$ cat config.mk
export PLATFORM = asap7
export DESIGN_NAME = alien_object_manager
export DESIGN_NICKNAME = d
export VERILOG_FILES = /design/src/rtl/alien_object_manager.sv
export SDC_FILE = /design/constraint.sdc
export NUM_CORES = 1
export LEC_CHECK = 0
export ABC_AREA = 1
export BUFFER_PORTS_ARGS = -buffer_cell BUFx2_ASAP7_75t_R
export CAP_MARGIN = 20
export CORE_ASPECT_RATIO = 0.6
export CORE_MARGIN = 1
export CORE_UTILIZATION = 40
export CORNER = WC
export CTS_CLUSTER_SIZE = 10
export DETAILED_ROUTE_END_ITERATION = 10
export PLACE_DENSITY = 0.64
export SLEW_MARGIN = 5
export SYNTH_ARGS = -nofsm -noshare
export SYNTH_HDL_FRONTEND = slang
export SYNTH_SLANG_ARGS = --single-unit
$ cat constraint.sdc
# times in ps, capacitances in fF
create_clock -name clk_25MHz -period 1048 [get_ports clk_25MHz]
set_input_delay 52.4 -clock clk_25MHz [delete_from_list [all_inputs] [get_ports clk_25MHz]]
set_output_delay 52.4 -clock clk_25MHz [all_outputs]
set_load 2 [all_outputs]
$ cat src/rtl/alien_object_manager.sv
// Alien slot manager: spawns, advances, animates and removes aliens in a sorted slot array.
// Optional saturating hit counter output enabled by defining ALIEN_MGR_KILL_COUNT_EN.

package alien_pkg;

    typedef struct packed {
        logic       _active;
        logic [3:0] _r;
        logic [1:0] _quadrant;
        logic [1:0] _type;
        logic [1:0] _frame_num;
    } AlienData;

endpackage

module alien_object_manager
    import alien_pkg::*;
#(
    parameter int OBJ_LIMIT = 8,
    parameter int R_MAX     = 15,
    parameter int FRAME_DIV = 4,
    localparam int CW = $clog2(OBJ_LIMIT + 1)
) (
    input  logic          clk_25MHz,
    input  logic          rst_n,
    input  logic          game_tick,
    input  logic          spawn_valid,
    output logic          spawn_ready,
    input  logic [1:0]    spawn_quadrant,
    input  logic [1:0]    spawn_type,
    input  logic          kill_valid,
    output logic          kill_ready,
    input  logic [1:0]    kill_quadrant,
    output logic          kill_hit,
    output logic          kill_miss,
    output logic          player_hit,
    output logic [1:0]    hit_quadrant,
    output logic [CW-1:0] alien_count,
`ifdef ALIEN_MGR_KILL_COUNT_EN
    output logic [7:0]    kill_count,
`endif
    output AlienData      obj_data [OBJ_LIMIT]
);

    localparam int IW = (OBJ_LIMIT > 1) ? $clog2(OBJ_LIMIT) : 1;
    localparam int DW = (FRAME_DIV > 1) ? $clog2(FRAME_DIV) : 1;

    AlienData      slots_q [OBJ_LIMIT];
    AlienData      slots_d [OBJ_LIMIT];
    logic [CW-1:0] count_q, count_d;
    logic [DW-1:0] div_q, div_d;
    logic          khit_q, khit_d;
    logic          kmiss_q, kmiss_d;
    logic          phit_q, phit_d;
    logic [1:0]    hq_q, hq_d;

    logic          top_at_rmax;
    logic          kfound;
    logic [IW-1:0] kidx;
    logic          do_tick, do_kill, do_spawn;
    logic          div_wrap;

    // Slots are sorted with unique _r, so any active slot at R_MAX is the last one.
    always_comb begin
        top_at_rmax = 1'b0;
        for (int i = 0; i < OBJ_LIMIT; i++) begin
            if (slots_q[i]._active && slots_q[i]._r == 4'(R_MAX))
                top_at_rmax = 1'b1;
        end
    end

    always_comb begin
        kfound = 1'b0;
        kidx   = '0;
        for (int i = 0; i < OBJ_LIMIT; i++) begin
            if (!kfound && slots_q[i]._active &&
                slots_q[i]._quadrant == kill_quadrant) begin
                kfound = 1'b1;
                kidx   = IW'(i);
            end
        end
    end

    assign kill_ready  = !game_tick;
    assign spawn_ready = !game_tick && !kill_valid &&
                         (count_q < CW'(OBJ_LIMIT)) && !top_at_rmax;

    assign do_tick  = game_tick;
    assign do_kill  = kill_valid && kill_ready;
    assign do_spawn = spawn_valid && spawn_ready;
    assign div_wrap = (div_q == DW'(FRAME_DIV - 1));

    always_comb begin
        slots_d = slots_q;
        count_d = count_q;
        div_d   = div_q;
        khit_d  = 1'b0;
        kmiss_d = 1'b0;
        phit_d  = 1'b0;
        hq_d    = hq_q;
        unique case (1'b1)
            do_tick: begin
                if (slots_q[0]._active && slots_q[0]._r == 4'd0) begin
                    for (int i = 0; i < OBJ_LIMIT - 1; i++)
                        slots_d[i] = slots_q[i+1];
                    slots_d[OBJ_LIMIT-1] = '0;
                    count_d = count_q - CW'(1);
                    phit_d  = 1'b1;
                    hq_d    = slots_q[0]._quadrant;
                end
                for (int i = 0; i < OBJ_LIMIT; i++) begin
                    if (slots_d[i]._active) begin
                        slots_d[i]._r = slots_d[i]._r - 4'd1;
                        if (div_wrap)
                            slots_d[i]._frame_num = slots_d[i]._frame_num + 2'd1;
                    end
                end
                div_d = div_wrap ? '0 : div_q + DW'(1);
            end
            do_kill: begin
                if (kfound) begin
                    for (int i = 0; i < OBJ_LIMIT - 1; i++) begin
                        if (i >= int'(kidx))
                            slots_d[i] = slots_q[i+1];
                    end
                    slots_d[OBJ_LIMIT-1] = '0;
                    count_d = count_q - CW'(1);
                    khit_d  = 1'b1;
                    hq_d    = kill_quadrant;
                end else begin
                    kmiss_d = 1'b1;
                end
            end
            do_spawn: begin
                for (int i = 0; i < OBJ_LIMIT; i++) begin
                    if (CW'(i) == count_q) begin
                        slots_d[i]._active    = 1'b1;
                        slots_d[i]._r         = 4'(R_MAX);
                        slots_d[i]._quadrant  = spawn_quadrant;
                        slots_d[i]._type      = spawn_type;
                        slots_d[i]._frame_num = 2'd0;
                    end
                end
                count_d = count_q + CW'(1);
            end
            default: ;
        endcase
    end

    always_ff @(posedge clk_25MHz) begin
        if (!rst_n) begin
            for (int i = 0; i < OBJ_LIMIT; i++)
                slots_q[i] <= '0;
            count_q <= '0;
            div_q   <= '0;
            khit_q  <= 1'b0;
            kmiss_q <= 1'b0;
            phit_q  <= 1'b0;
            hq_q    <= 2'd0;
        end else begin
            slots_q <= slots_d;
            count_q <= count_d;
            div_q   <= div_d;
            khit_q  <= khit_d;
            kmiss_q <= kmiss_d;
            phit_q  <= phit_d;
            hq_q    <= hq_d;
        end
    end

`ifdef ALIEN_MGR_KILL_COUNT_EN
    logic [7:0] kc_q, kc_d;

    assign kc_d = (khit_d && kc_q != 8'hFF) ? kc_q + 8'd1 : kc_q;

    always_ff @(posedge clk_25MHz) begin
        if (!rst_n)
            kc_q <= 8'd0;
        else
            kc_q <= kc_d;
    end

    assign kill_count = kc_q;
`endif

    assign obj_data     = slots_q;
    assign alien_count  = count_q;
    assign kill_hit     = khit_q;
    assign kill_miss    = kmiss_q;
    assign player_hit   = phit_q;
    assign hit_quadrant = hq_q;

endmodule
Word level (Yosys, flattened, before mapping)
Cells that the tools add are included.
{"block": "classes", "addsub": 19, "magnitude_cmp": 8, "eq_ne": 41, "n_mux": 76, "n_reduce_logical": 63}
{"op": "two-way mux 88 bit", "count": 3}
{"op": "one-hot mux 88 bit (3 select lines)", "count": 1}
{"op": "two-way mux 11 bit", "count": 15}
{"op": "two-way mux 4 bit", "count": 10}
{"op": "two-way mux 2 bit", "count": 19}
{"op": "subtractor 4 x 1 -> 4 bit (second input constant)", "count": 9}
{"op": "AND reduction 5 bit", "count": 7}
{"op": "== test 4 bit (second input constant)", "count": 8}
{"op": "inequality test 2 x 1 -> 1 bit (second input constant)", "count": 16}
{"op": "AND reduction 4 bit", "count": 8}
{"op": "logical AND 1 bit", "count": 29}
{"op": "two-way mux 1 bit", "count": 20}
{"op": "adder 2 x 1 -> 2 bit (second input constant)", "count": 9}
{"op": "two-way mux 3 bit", "count": 6}
{"op": "== test 2 bit", "count": 8}
{"op": "== test 3 x 4 -> 1 bit (first input constant)", "count": 4}
{"op": "one-hot mux 4 bit (3 select lines)", "count": 1}
{"op": "zero test 1 bit", "count": 10}
{"op": "greater-or-equal comparator 3 bit (first input constant)", "count": 3}
{"op": "AND reduction 3 bit", "count": 3}
{"op": "== test 2 x 4 -> 1 bit (first input constant)", "count": 2}
{"op": "zero test 4 bit", "count": 2}
{"op": "greater-or-equal comparator 1 x 3 -> 1 bit (first input constant)", "count": 2}
{"op": "greater-or-equal comparator 2 x 3 -> 1 bit (first input constant)", "count": 2}
{"op": "9 further kinds", "count": 10}
{"block": "word_totals", "reg_bits": 99, "output_inout_bits": 99, "wordCells": 253}

Logic depth before layout (Yosys ltp)
Gate-level depths: netlist (run 1).
{"block": "logic_depth", "depth_word": 35, "mapped_depth": 14, "mapped_depth_nobuf": 13}

Worst setup path before layout (run 1)
Ideal clock, no wire load.
{"block": "synth_timing", "path_type": "reg-to-reg", "from": "register slots_q, in the netlist obj_data[86]", "to": "register slots_q, in the netlist obj_data[31]", "setup_ps": 30.0, "arrival_ps": 497.4, "path_slack_ps": 520.7, "stages_incl_launch_ff": 13, "period_less_slack_ps": 527.3, "path_cell_list": "DFFHQNx1 > NAND2x1 > NOR2x1 > NAND2x1 > BUFx3 > BUFx3 > OAI21x1 > NAND2x1 > NOR2x1 > NAND2x1 > XNOR2x2 > OA21x2 > AOI21x1"}
{"block": "synth_between", "elab_chain_len": 15, "word_cells_on_any_way": 23}
{"item": "from (decl)", "line_no": "48", "text": "AlienData slots_q [OBJ_LIMIT];"}
{"item": "from (signal assigned)", "line_no": "161", "text": "slots_q <= slots_d;"}
{"item": "== test 4 bit", "line_no": "67", "text": "if (slots_q[i]._active && slots_q[i]._r == 4'(R_MAX))"}
{"item": "logical AND 1 bit", "line_no": "67"}
{"item": "two-way mux 1 bit (8 in series)", "line_no": "67"}
{"item": "zero test 1 bit", "line_no": "86", "text": "(count_q < CW'(OBJ_LIMIT)) && !top_at_rmax;"}
{"item": "logical AND 1 bit", "line_no": "86"}
{"item": "logical AND 1 bit", "line_no": "90", "text": "assign do_spawn = spawn_valid && spawn_ready;"}
{"item": "inequality test 2 x 1 -> 1 bit (no source line) or nonzero test 3 bit (tied branches)"}
{"item": "AND reduction 4 bit (no source line)"}
Several ways; a longest one is shown, not always the timed one. The select of a mux whose other input is x is not followed.
A chain may end at the register's enable or synchronous reset.

Worst setup path in the final report (run 1)
{"block": "layout_timing", "from": "register slots_q, in the netlist obj_data[83]", "to": "register slots_q, in the netlist obj_data[13]"}
{"block": "layout_between", "elab_chain_len": 15, "word_cells_on_any_way": 20}
{"item": "== test 4 bit", "line_no": "67"}
{"item": "logical AND 1 bit", "line_no": "67"}
{"item": "two-way mux 1 bit (8 in series)", "line_no": "67"}
{"item": "zero test 1 bit", "line_no": "86"}
{"item": "logical AND 1 bit", "line_no": "86"}
{"item": "logical AND 1 bit", "line_no": "90"}
{"item": "inequality test 2 x 1 -> 1 bit (no source line) or nonzero test 3 bit (tied branches)"}
{"item": "AND reduction 5 bit (no source line)"}
Several ways; a longest one is shown, not always the timed one.

==> results of run 1 <==
[routing by layer]
metal	up-vias	track usage	part of all wire
M5	0	0.0165	0.023
M3	536	0.164	0.42
M1	3437	-	-
M7	-	0	0
M4	82	0.0305	0.10
M2	5075	0.260	0.46
M6	0	0	0
[flip-flops by register name (all words and copies together) (netlist names)]
register	flops
kill_hit	1
player_hit	1
kill_miss	1
alien_count	4
obj_data	88
hit_quadrant	2
div_q	2
[placed cells by master (no fill, tap or decap), types with 2 or more instances in the layout]
cell / count
AND2x2_ASAP7_75t_R: 22
AND3x1_ASAP7_75t_R: 16
AO21x1_ASAP7_75t_R: 113
AOI211x1_ASAP7_75t_R: 8
AOI21x1_ASAP7_75t_R: 93
AOI22x1_ASAP7_75t_R: 6
BUFx2_ASAP7_75t_R: 120
BUFx8_ASAP7_75t_R: 9
DFFHQNx1_ASAP7_75t_R: 99
INVx1_ASAP7_75t_R: 112
INVx2_ASAP7_75t_R: 17
INVx3_ASAP7_75t_R: 6
NAND2x1_ASAP7_75t_R: 97
NAND2x2_ASAP7_75t_R: 4
NAND3x1_ASAP7_75t_R: 39
NAND3x2_ASAP7_75t_R: 3
NOR2x1_ASAP7_75t_R: 101
NOR2x2_ASAP7_75t_R: 13
NOR3x1_ASAP7_75t_R: 8
OA211x2_ASAP7_75t_R: 11
OA21x2_ASAP7_75t_R: 41
OA22x2_ASAP7_75t_R: 3
OAI21x1_ASAP7_75t_R: 76
OAI22x1_ASAP7_75t_R: 4
OR2x2_ASAP7_75t_R: 2
OR3x1_ASAP7_75t_R: 4
XNOR2x2_ASAP7_75t_R: 10
XOR2x1_ASAP7_75t_R: 3
XOR2x2_ASAP7_75t_R: 31
[worst register-to-register path: stages, from the launching register on]
cell and delay (ps):
DFFHQNx1_ASAP7_75t_R 108, NOR2x1_ASAP7_75t_R 41, NAND3x1_ASAP7_75t_R 45, NAND2x1_ASAP7_75t_R 24, NOR2x1_ASAP7_75t_R 38, NAND3x2_ASAP7_75t_R 27
NOR2x2_ASAP7_75t_R 85, NOR2x1_ASAP7_75t_R 101, INVx1_ASAP7_75t_R 74, BUFx2_ASAP7_75t_R 99, OAI21x1_ASAP7_75t_R 39, NAND3x1_ASAP7_75t_R 36
AOI21x1_ASAP7_75t_R 26
[cells by family after synthesis]
| kind of cell | after synthesis | share of synthesized area |
|---|---|---|
| buf+inv | 194 | 0.0969 |
| flops | 99 | 0.243 |
| simple gates | 314 | 0.276 |
| compound gates | 357 | 0.325 |
| xor+xnor | 44 | 0.0597 |
[power by group through the flow]
stage | clock network, mW | registers (mW) | logic (mW)
2_1_floorplan | 0 | 0.117 | 0.131
6_report | 0.0616 | 0.117 | 0.150
5_1_grt | 0.0649 | 0.118 | 0.158
3_5_place_dp | 0 | 0.120 | 0.150
4_1_cts | 0.0623 | 0.117 | 0.151
3_3_place_gp | 0 | 0.120 | 0.150
[worst paths after layout]
kind	start	slack, ps	endpoint
min	game_tick	19	player_hit
max	obj_data[83]	294	obj_data[13]
max reg2reg	obj_data[83]	294	obj_data[13]
min reg2reg	obj_data[55]	78	obj_data[55]
[stage by stage]
step           setup WS, ps  instances  total power, mW
6_report                294       1182            0.329
5_1_grt                 275       1182            0.341
4_1_cts                 312       1182            0.330
3_5_place_dp            324       1166            0.271
3_3_place_gp            331       1166            0.270
2_1_floorplan           521       1008            0.248
[cell type report]
class                      count  area share
sequential                    99       0.226
clock inverter                 1    0.000571
timing repair buffer         119      0.0690
multi-input combinational    715       0.615
clock buffer                  15      0.0171
inverter                     135      0.0497
tap                           98      0.0224
==> summary.md, run 1 <==
| Metric | Value |
|---|---|
| Status | `completed` |
| Tmin final | `754 ps` |
| Mapped cell area | `119 um^2` |
| Number of vias per cell | `7.72` |
| Number of H-tree branching levels | `3` |
| Reg2Reg Depth | `12` |
| Summed area of non-filler cells in the final layout | `128 um^2` |
| WP data arrival | `826 ps` |
| Crit path largest cell delay | `108 ps` |
| Number of post-CTS setup repair buffers | `0` |
| # setup viols final | `0` |
| Max-slew violation count | `0` |
| Number of hold buffers added after CTS | `0` |
| Net count after synthesis | `1019` |
| Power share of the sequential group | `0.356` |
| Internal | `0.197 mW` |
| Total track usage | `0.0964` |
| Post-synth ARST share | `0` |
| Combinational group share of total power | `0.457` |
| Post-CTS sizing | `0` |
| IR drop worst, VDD | `0.817 mV` |
| Sum of negative setup slack | `0 ps` |
| Synth area leader | `DFFHQNx1_ASAP7_75t_R` |
| Die Area | `372 um^2` |
| Post-synthesis sequential area ratio | `0.243` |
| Global-route wire length before repair | `4420 um` |
| Cell with the biggest individual delay on the critical path | `DFFHQNx1_ASAP7_75t_R` |
| Number of register bits inferred by synthesis | `99` |
| Routed length on M2 | `1340 um` |
| Buffers plus inverters on the worst setup path | `2` |
| Final hold viol count | `0` |
| Worst slew margin relative to its limit | `0.258` |
| Number of port buffers | `109` |
| Remaining number of nets flagged by the antenna check after routing | `0` |
| Area taken by multi-input logic gates | `78.5 um^2` |
| Unrepaired setup endpoints after global routing | `false` |
| Worst Hold Slack | `19.0 ps` |
| Cells taking the most area after synthesis | `DFFHQNx1_ASAP7_75t_R (24%), AOI21x1_ASAP7_75t_R (9.1%), AO21x1_ASAP7_75t_R (8.3%), OAI21x1_ASAP7_75t_R (7.5%), NOR2x1_ASAP7_75t_R (7.4%)` |
| Instance count on the critical path | `12` |
| Top achievable clock speed | `1330 MHz` |
| Worst hold-check path type | `input port to flip-flop` |
| Placement-stage cell area | `125 um^2` |
| Initial core utilization | `0.405` |
| Delay-heaviest family, CP | `simple AND/OR/NAND/NOR gates` |
| DRC violation count after routing | `0` |
| Average wire per standard cell | `2.48 um` |
| Total CTS buffers | `9` |
| Fraction of final layout cells with drive strength greater than 1 | `0.278` |
| MaxCap Viol Count | `0` |
| Floorplan row count | `49` |
| Clock tree skew after final layout | `5.96 ps` |
| Share of power burned in the clock network | `0.187` |
| Post-synthesis area per instance | `0.118 um^2` |
| Number of instances on the worst hold path | `2` |
| Fraction of power spent switching nets | `0.397` |
| Net Sw Power | `0.131 mW` |
| Placer's final routability congestion estimate | `0.565` |
| Clock transition at the registers of the reported paths | `29 ps` |
| Remaining global-route overflow | `0` |
| Cell types with the highest counts after synthesis | `INVx1_ASAP7_75t_R (115), AO21x1_ASAP7_75t_R (113), NOR2x1_ASAP7_75t_R (101)` |
| Gate count of the mapped netlist | `1008` |
| Ys flop type | `DFFHQNx1_ASAP7_75t_R` |
| Overall die width | `24.3 um` |
| Number of inserted filler cells in the final layout | `1542` |
| Routed wire length on M3 | `1230 um` |
| Count of antenna diodes in the layout | `0` |
| Sequential Area | `28.9 um^2` |
| Root Buffer Master | `BUFx8_ASAP7_75t_R` |
| Largest net degree at the start of global routing | `76` |
| Critical path's most frequent cell | `NOR2x1_ASAP7_75t_R` |
| Number of global-route vias before repair | `7770` |
| Final core utilization | `0.435` |
| Type of origin of the critical path | `flip-flop` |
| Count of different cell masters after synthesis | `39` |
| TritonRoute pass-1 iters | `4` |
| Leak pwr | `1540 nW` |
| DR vias | `9130` |
| Final period util | `0.720` |
| Die height | `15.4 um` |
| Top-Level Pins | `110` |
| # nets final | `1090` |
| Slew at the pin with the worst max-slew slack | `237 ps` |
| Area growth from synthesis to layout | `7.36%` |
| Count of warnings emitted by yosys | `1` |
| Max Root-Sink Buffers | `2` |
| Class of the most critical setup path | `flip-flop to flip-flop` |
| Pwr per Cell Area | `2580 mW/mm^2` |
| Area of the core | `294 um^2` |
| Total Routed Length | `2930 um` |
| Element type at the critical path end | `flip-flop` |
| First-iteration detailed-routing DRC count | `222` |
| Placed wire-length estimate after detailed placement | `2230 um` |
| Clock Latency Late Sink | `84 ps` |
| CTS sink cnt | `99` |
| Critical path required time | `1120 ps` |
| Area share of the leading cell type in the synthesized netlist | `0.243` |
| CTS tree | `done` |
| Maximum fanout count along the critical path | `21` |
| Wire length on M4 | `293 um` |
| Cell-by-cell listing of the critical path | `NOR2x1, NAND3x1, NAND2x1, NOR2x1, NAND3x2, NOR2x2, NOR2x1, INVx1, BUFx2, OAI21x1, NAND3x1, AOI21x1` |
| Most frequently used cell type in the post-synthesis netlist | `INVx1_ASAP7_75t_R` |
Power figures use the tool's default switching activity.
==> run 2: changes to the inputs <==
==> constraint.sdc (replaced) <==
# times in ps, capacitances in fF
create_clock -name clk_25MHz -period 780 [get_ports clk_25MHz]
set_input_delay 39 -clock clk_25MHz [delete_from_list [all_inputs] [get_ports clk_25MHz]]
set_output_delay 39 -clock clk_25MHz [all_outputs]
set_load 2 [all_outputs]
==> run 2 against run 1 <==
Net effect: critical endpoint is now obj_data[23]; critical path type unchanged; sequential share of layout area down 0.22 points; die area unchanged; largest power group unchanged; total power up 34%; via count down 2.2%; maximum frequency up 12%; final cell count up 1.3%; setup slack worse by 190 ps; hold slack worse by 11 ps; combinational power up 35%; clock power up 31%; clock skew up 0.39 ps; register-to-register slack worse by 190 ps.
==> summary.md, run 2 (same netlist as run 1, synthesis figures left out) <==
| Metric | Value |
|---|---|
| Destination of the worst hold path | `player_hit (unchanged)` |
| Unrepaired setup endpoints after global routing | `false (unchanged)` |
| Minimum setup slack after placement | `124 ps (was 324 ps)` |
| Tmin final | `672 ps (was 754 ps)` |
| Most frequent cells in the layout | `BUFx2_ASAP7_75t_R (131), AO21x1_ASAP7_75t_R (113), INVx1_ASAP7_75t_R (112), NOR2x1_ASAP7_75t_R (101), DFFHQNx1_ASAP7_75t_R (99) (was BUFx2_ASAP7_75t_R (120), AO21x1_ASAP7_75t_R (113), INVx1_ASAP7_75t_R (112), NOR2x1_ASAP7_75t_R (101), DFFHQNx1_ASAP7_75t_R (99))` |
| IR drop worst, VDD | `1.28 mV (was 0.817 mV)` |
| Summed area of non-filler cells in the final layout | `129 um^2 (was 128 um^2)` |
| Flip-flop count of the largest register after layout | `88 (unchanged)` |
| HP Start | `game_tick (unchanged)` |
| Global-route wire length before repair | `4380 um (was 4420 um)` |
| # setup viols final | `0 (unchanged)` |
| Number of global-route vias before repair | `7809 (was 7770)` |
| Root Buffer Master | `BUFx8_ASAP7_75t_R (unchanged)` |
| Die Area | `372 um^2 (unchanged)` |
| Crit path largest cell delay | `106 ps (was 108 ps)` |
| Final instance count without filler cells | `1197 (was 1182)` |
| Top-Level Pins | `110 (unchanged)` |
| Total Routed Length | `2860 um (was 2930 um)` |
| Final period util | `0.862 (was 0.720)` |
| Number of instances in the placed design | `1181 (was 1166)` |
| TritonRoute pass-1 iters | `4 (unchanged)` |
| Fraction of final layout cells with drive strength greater than 1 | `0.288 (was 0.278)` |
| Area growth from synthesis to layout | `8.40% (was 7.36%)` |
| CTS tree | `done (unchanged)` |
| Number of vias per cell | `7.46 (was 7.72)` |
| Count of antenna diodes in the layout | `0 (unchanged)` |
| Remaining global-route overflow | `0 (unchanged)` |
| Number of port buffers | `109 (unchanged)` |
| Total track usage | `0.0957 (was 0.0964)` |
| Startpoint of the most critical register-to-register path | `obj_data[84] (was obj_data[83])` |
| Final hold viol count | `0 (unchanged)` |
| Placer's final routability congestion estimate | `0.569 (was 0.565)` |
| DRC violation count after routing | `0 (unchanged)` |
| Floorplan row count | `49 (unchanged)` |
| Number of hold buffers added after CTS | `0 (unchanged)` |
| Number of H-tree branching levels | `3 (unchanged)` |
| MaxCap Viol Count | `0 (unchanged)` |
| Reg-to-Reg End | `obj_data[23] (was obj_data[13])` |
| Post-CTS sizing | `0 (unchanged)` |
| Total CTS buffers | `9 (unchanged)` |
| Cell-by-cell listing of the critical path | `NAND2x1, NOR2x1, NAND2x1, BUFx5, BUFx2, NOR2x1, AO21x1, NAND3x1, XOR2x2, OA22x2, AOI21x1 (was NOR2x1, NAND3x1, NAND2x1, NOR2x1, NAND3x2, NOR2x2, NOR2x1, INVx1, BUFx2, OAI21x1, NAND3x1, AOI21x1)` |
| Max Root-Sink Buffers | `2 (unchanged)` |
| Most common library cell in the layout ignoring fill and taps | `BUFx2_ASAP7_75t_R (unchanged)` |
| Max-slew violation count | `0 (unchanged)` |
| Number of post-CTS setup repair buffers | `0 (unchanged)` |
| Area of the core | `294 um^2 (unchanged)` |
| Class of the most critical setup path | `flip-flop to flip-flop (unchanged)` |
| First-iteration detailed-routing DRC count | `186 (was 222)` |
| Buffers plus inverters on the worst setup path | `2 (unchanged)` |
| Remaining number of nets flagged by the antenna check after routing | `0 (unchanged)` |
| Overall die width | `24.3 um (unchanged)` |
| Reg2reg setup slack | `108 ps (was 294 ps)` |
| Clock transition at the registers of the reported paths | `27 ps (was 29 ps)` |
| CTS sink cnt | `99 (unchanged)` |
| Initial core utilization | `0.405 (unchanged)` |
| Critical path required time | `841 ps (was 1120 ps)` |
| Element type at the critical path end | `flip-flop (unchanged)` |
| Clock tree skew after final layout | `6.35 ps (was 5.96 ps)` |
| DR vias | `8933 (was 9130)` |
| Final Power | `0.440 mW (was 0.329 mW)` |
| Cell with the biggest individual delay on the critical path | `DFFHQNx1_ASAP7_75t_R (unchanged)` |
| Top achievable clock speed | `1490 MHz (was 1330 MHz)` |
| # nets final | `1105 (was 1090)` |
| Worst hold-check path type | `input port to flip-flop (unchanged)` |
| Reg2Reg Depth | `11 (was 12)` |
| WP data arrival | `734 ps (was 826 ps)` |
| Die height | `15.4 um (unchanged)` |
| Delay-heaviest family, CP | `simple AND/OR/NAND/NOR gates (unchanged)` |
| Slew at the pin with the worst max-slew slack | `218 ps (was 237 ps)` |
| Sum of negative setup slack | `0 ps (unchanged)` |
| Status | `completed (unchanged)` |
| Placement-stage cell area | `127 um^2 (was 125 um^2)` |
| Type of origin of the critical path | `flip-flop (unchanged)` |
| Maximum fanout count along the critical path | `29 (was 21)` |
| Largest net degree at the start of global routing | `46 (was 76)` |
| Clock Latency Late Sink | `84 ps (about the same)` |
| Placed wire-length estimate after detailed placement | `2230 um (about the same)` |
| Post-route worst setup slack | `108 ps (was 294 ps)` |
| Average wire per standard cell | `2.39 um (was 2.48 um)` |
| Worst slew margin relative to its limit | `0.318 (was 0.258)` |
| Leak pwr | `1560 nW (was 1540 nW)` |
| Number of instances on the worst hold path | `2 (unchanged)` |
| Pwr per Cell Area | `3410 mW/mm^2 (was 2580 mW/mm^2)` |
-- run 2: cell types whose count changed in the layout (fill, tap and decap cells not counted), sizes merged --
cell  previous run  this run
BUF            134       149
-- run 2: how the worst max path moves through the flow --
stage	startpoint	to	slack, ps	cells after the start
2_1_floorplan	obj_data[86]	obj_data[31]	253	12
3_3_place_gp	obj_data[86]	obj_data[86]	135	11
3_5_place_dp	obj_data[84]	obj_data[23]	124	11
4_1_cts	obj_data[86]	obj_data[23]	122	11
5_1_grt	obj_data[86]	obj_data[23]	84	11
6_report	obj_data[84]	obj_data[23]	108	11
-- run 2: through the flow --
step                       util  hold slack [ps]
after floorplan               -             70.2
after global placement    0.431             78.3
after CTS                 0.439             4.95
after global routing      0.439             2.17
after detailed placement  0.431             78.7
final                     0.439             7.77
-- run 2: power breakdown --
part	leakage, nW	switching, mW	internal [mW]	total, mW
Clock	39.3	0.0412	0.0395	0.0807
Combinational	1260	0.115	0.0850	0.202
Sequential	267	0.0177	0.139	0.157
-- run 2: layout make-up --
| cell class | count | area (um^2) |
|---|---|---|
| fillers | 1542 | 165 |
| inverters | 135 | 6.34 |
| clock buffers | 15 | 2.14 |
| well taps | 98 | 2.86 |
| repair buffers | 134 | 10.1 |
| flip-flops and latches | 99 | 28.9 |
| clock inverters | 1 | 0.0729 |
| multi-input cells | 715 | 78.5 |
-- run 2: metal layers --
layer	track usage	vias up	routed length [um]
M7	0	-	0
M6	0	0	0
M5	0.0186	0	73
M2	0.245	4860	1270
M4	0.0396	85	309
M1	-	3465	-
M3	0.165	523	1210
==> run 3: changes to the inputs <==
--- a/config.mk
+++ b/config.mk
@@ -8,13 +8,15 @@
 export ABC_AREA = 1
 export BUFFER_PORTS_ARGS = -buffer_cell BUFx2_ASAP7_75t_R
 export CAP_MARGIN = 20
+export CELL_PAD_IN_SITES_DETAIL_PLACEMENT = 1
+export CELL_PAD_IN_SITES_GLOBAL_PLACEMENT = 2
 export CORE_ASPECT_RATIO = 0.6
 export CORE_MARGIN = 1
-export CORE_UTILIZATION = 40
+export CORE_UTILIZATION = 38
 export CORNER = WC
 export CTS_CLUSTER_SIZE = 10
 export DETAILED_ROUTE_END_ITERATION = 10
-export PLACE_DENSITY = 0.64
+export PLACE_DENSITY = 0.87
 export SLEW_MARGIN = 5
 export SYNTH_ARGS = -nofsm -noshare
 export SYNTH_HDL_FRONTEND = slang
==> run 3 against run 2 <==
Net effect: critical path type unchanged; critical endpoint is now obj_data[14]; clock power rose by 22%; utilization fell by 1.7 points; clock skew barely moved; final cell count rose by 0.33%; sequential share of layout area fell by 0.14 points; sequential power barely moved; first-iteration DRC count fell by 30%; via count rose by 1.1%.
==> summary.md, run 3 (same netlist as run 1, synthesis figures left out) <==
| Metric | Value |
|---|---|
| Routed wire length on M3 | `1320 um (was 1210 um)` |
| Number of port buffers | `109 (unchanged)` |
| Post-route worst setup slack | `109 ps (was 108 ps)` |
| Die height | `15.7 um (was 15.4 um)` |
| TritonRoute pass-1 iters | `4 (unchanged)` |
| Slew at the pin with the worst max-slew slack | `256 ps (was 218 ps)` |
| # nets final | `1107 (was 1105)` |
| Most common library cell in the layout ignoring fill and taps | `BUFx2_ASAP7_75t_R (unchanged)` |
| CTS tree | `done (unchanged)` |
| Critical path required time | `852 ps (was 841 ps)` |
| Total CTS buffers | `9 (unchanged)` |
| Average wire per standard cell | `2.55 um (was 2.39 um)` |
| Crit path largest cell delay | `113 ps (was 106 ps)` |
| Maximum fanout count along the critical path | `14 (was 29)` |
| Final period util | `0.860 (was 0.862)` |
| Leak pwr | `1580 nW (was 1560 nW)` |
| Worst Setup SP | `obj_data[86] (was obj_data[84])` |
| Die Area | `390 um^2 (was 372 um^2)` |
| Summed area of non-filler cells in the final layout | `130 um^2 (was 129 um^2)` |
| Element type at the critical path end | `flip-flop (unchanged)` |
| Number of inserted filler cells in the final layout | `2047 (was 1542)` |
| Overall die width | `24.8 um (was 24.3 um)` |
| IR drop worst, VDD | `1.08 mV (was 1.28 mV)` |
| Remaining number of nets flagged by the antenna check after routing | `0 (unchanged)` |
| Largest net degree at the start of global routing | `37 (was 46)` |
| Area taken by multi-input logic gates | `78.5 um^2 (unchanged)` |
| Count of antenna diodes in the layout | `0 (unchanged)` |
| Flip-flop count of the largest register after layout | `88 (unchanged)` |
| First-iteration detailed-routing DRC count | `130 (was 186)` |
| Most frequent cells in the layout | `BUFx2_ASAP7_75t_R (129), AO21x1_ASAP7_75t_R (113), INVx1_ASAP7_75t_R (112), NOR2x1_ASAP7_75t_R (101), DFFHQNx1_ASAP7_75t_R (99) (was BUFx2_ASAP7_75t_R (131), AO21x1_ASAP7_75t_R (113), INVx1_ASAP7_75t_R (112), NOR2x1_ASAP7_75t_R (101), DFFHQNx1_ASAP7_75t_R (99))` |
| Top-Level Pins | `110 (unchanged)` |
| Worst hold-check path type | `input port to flip-flop (unchanged)` |
| Fraction of final layout cells with drive strength greater than 1 | `0.289 (was 0.288)` |
| WP data arrival | `743 ps (was 734 ps)` |
| Wire length on M4 | `288 um (was 309 um)` |
| Clock Latency Late Sink | `84 ps (about the same)` |
| Number of post-CTS setup repair buffers | `0 (unchanged)` |
| Cell with the biggest individual delay on the critical path | `NAND2x1_ASAP7_75t_R (was DFFHQNx1_ASAP7_75t_R)` |
| Top achievable clock speed | `1490 MHz (about the same)` |
| Number of vias per cell | `7.52 (was 7.46)` |
| Delay-heaviest family, CP | `simple AND/OR/NAND/NOR gates (unchanged)` |
| Cell-by-cell listing of the critical path | `NAND2x1, NOR2x1, NAND2x1, AND2x2, NOR2x1, INVx1, BUFx2, OAI21x1, NAND3x1, AOI21x1 (was NAND2x1, NOR2x1, NAND2x1, BUFx5, BUFx2, NOR2x1, AO21x1, NAND3x1, XOR2x2, OA22x2, AOI21x1)` |
| Sum of negative setup slack | `0 ps (unchanged)` |
| Buffers plus inverters on the worst setup path | `2 (unchanged)` |
| Number of H-tree branching levels | `3 (unchanged)` |
| Max Root-Sink Buffers | `2 (unchanged)` |
| Area growth from synthesis to layout | `9.06% (was 8.40%)` |
| Unrepaired setup endpoints after global routing | `false (unchanged)` |
| Remaining global-route overflow | `0 (unchanged)` |
| Minimum setup slack after placement | `130 ps (was 124 ps)` |
| Placed wire-length estimate after detailed placement | `2420 um (was 2230 um)` |
| Final hold viol count | `0 (unchanged)` |
| Post-CTS sizing | `0 (unchanged)` |
| Placement-stage cell area | `127 um^2 (about the same)` |
| Sequential Area | `28.9 um^2 (unchanged)` |
| # setup viols final | `0 (unchanged)` |
| Initial core utilization | `0.387 (was 0.405)` |
| Global-route wire length before repair | `4690 um (was 4380 um)` |
| MaxCap Viol Count | `0 (unchanged)` |
| Final core utilization | `0.422 (was 0.439)` |
| Number of hold buffers added after CTS | `0 (unchanged)` |
| Root Buffer Master | `BUFx8_ASAP7_75t_R (unchanged)` |
| DR vias | `9034 (was 8933)` |
| Startpoint of the most critical register-to-register path | `obj_data[86] (was obj_data[84])` |
| HP Start | `game_tick (unchanged)` |
| Max-slew violation count | `0 (unchanged)` |
| Placer's final routability congestion estimate | `0.575 (was 0.569)` |
| Tmin final | `671 ps (was 672 ps)` |
| Floorplan row count | `50 (was 49)` |
| Total track usage | `0.0968 (was 0.0957)` |
| Pwr per Cell Area | `3550 mW/mm^2 (was 3410 mW/mm^2)` |
| Number of global-route vias before repair | `8382 (was 7809)` |
| DRC violation count after routing | `0 (unchanged)` |
| Area of the core | `308 um^2 (was 294 um^2)` |
| Worst slew margin relative to its limit | `0.199 (was 0.318)` |
| Class of the most critical setup path | `flip-flop to flip-flop (unchanged)` |
| Routed length on M2 | `1380 um (was 1270 um)` |
| Clock tree skew after final layout | `6.33 ps (was 6.35 ps)` |
| Type of origin of the critical path | `flip-flop (unchanged)` |
| Total Routed Length | `3060 um (was 2860 um)` |
| CTS sink cnt | `99 (unchanged)` |
| Clock transition at the registers of the reported paths | `28 ps (was 27 ps)` |
| Status | `completed (unchanged)` |
[run 3: worst reg2reg max path, stage delays in order, from the launching register on]
cell,delay (ps)
DFFHQNx1_ASAP7_75t_R,107
NAND2x1_ASAP7_75t_R,38
NOR2x1_ASAP7_75t_R,36
NAND2x1_ASAP7_75t_R,113
AND2x2_ASAP7_75t_R,93
NOR2x1_ASAP7_75t_R,68
INVx1_ASAP7_75t_R,35
BUFx2_ASAP7_75t_R,73
OAI21x1_ASAP7_75t_R,38
NAND3x1_ASAP7_75t_R,33
AOI21x1_ASAP7_75t_R,26
[run 3: power by group]
group | switching, mW | internal [mW]
sequential | 0.0175 | 0.139
clock | 0.0437 | 0.0550
combinational | 0.118 | 0.0854
total | 0.179 | 0.280
[run 3: cell type report]
cell class / instances / area share
Multi-Input combinational cell: 715 / 0.606
Sequential cell: 99 / 0.223
Timing Repair Buffer: 136 / 0.0786
Inverter: 135 / 0.0489
Tap cell: 100 / 0.0225
Clock buffer: 15 / 0.0214
Clock inverter: 1 / 0.000562
[run 3: path summary, 6_finish.rpt]
path | endpoint | slack, ps | cells after the start
worst min register to register | obj_data[55] | 79 | 1
worst max-delay path | obj_data[14] | 109 | 10
worst min-delay path | player_hit | 5 | 2
worst max register to register | obj_data[14] | 109 | 10
[run 3: metal layers]
metal  GRT usage  share of wire  vias up
M7             0              0        -
M6             0              0        0
M5        0.0202          0.026        2
M4        0.0320          0.094       91
M3         0.173           0.43      419
M2         0.247           0.45     5054
M1             -              -     3468
[run 3: stage by stage]
stage	total power, mW	std cells	hold slack [ps]
finish	0.460	1201	5.08
global route	0.477	1201	2.02
CTS	0.463	1201	1.68
detailed placement	0.366	1185	79.9
global placement	0.365	1185	78.2
floorplan	0.333	1008	70.2
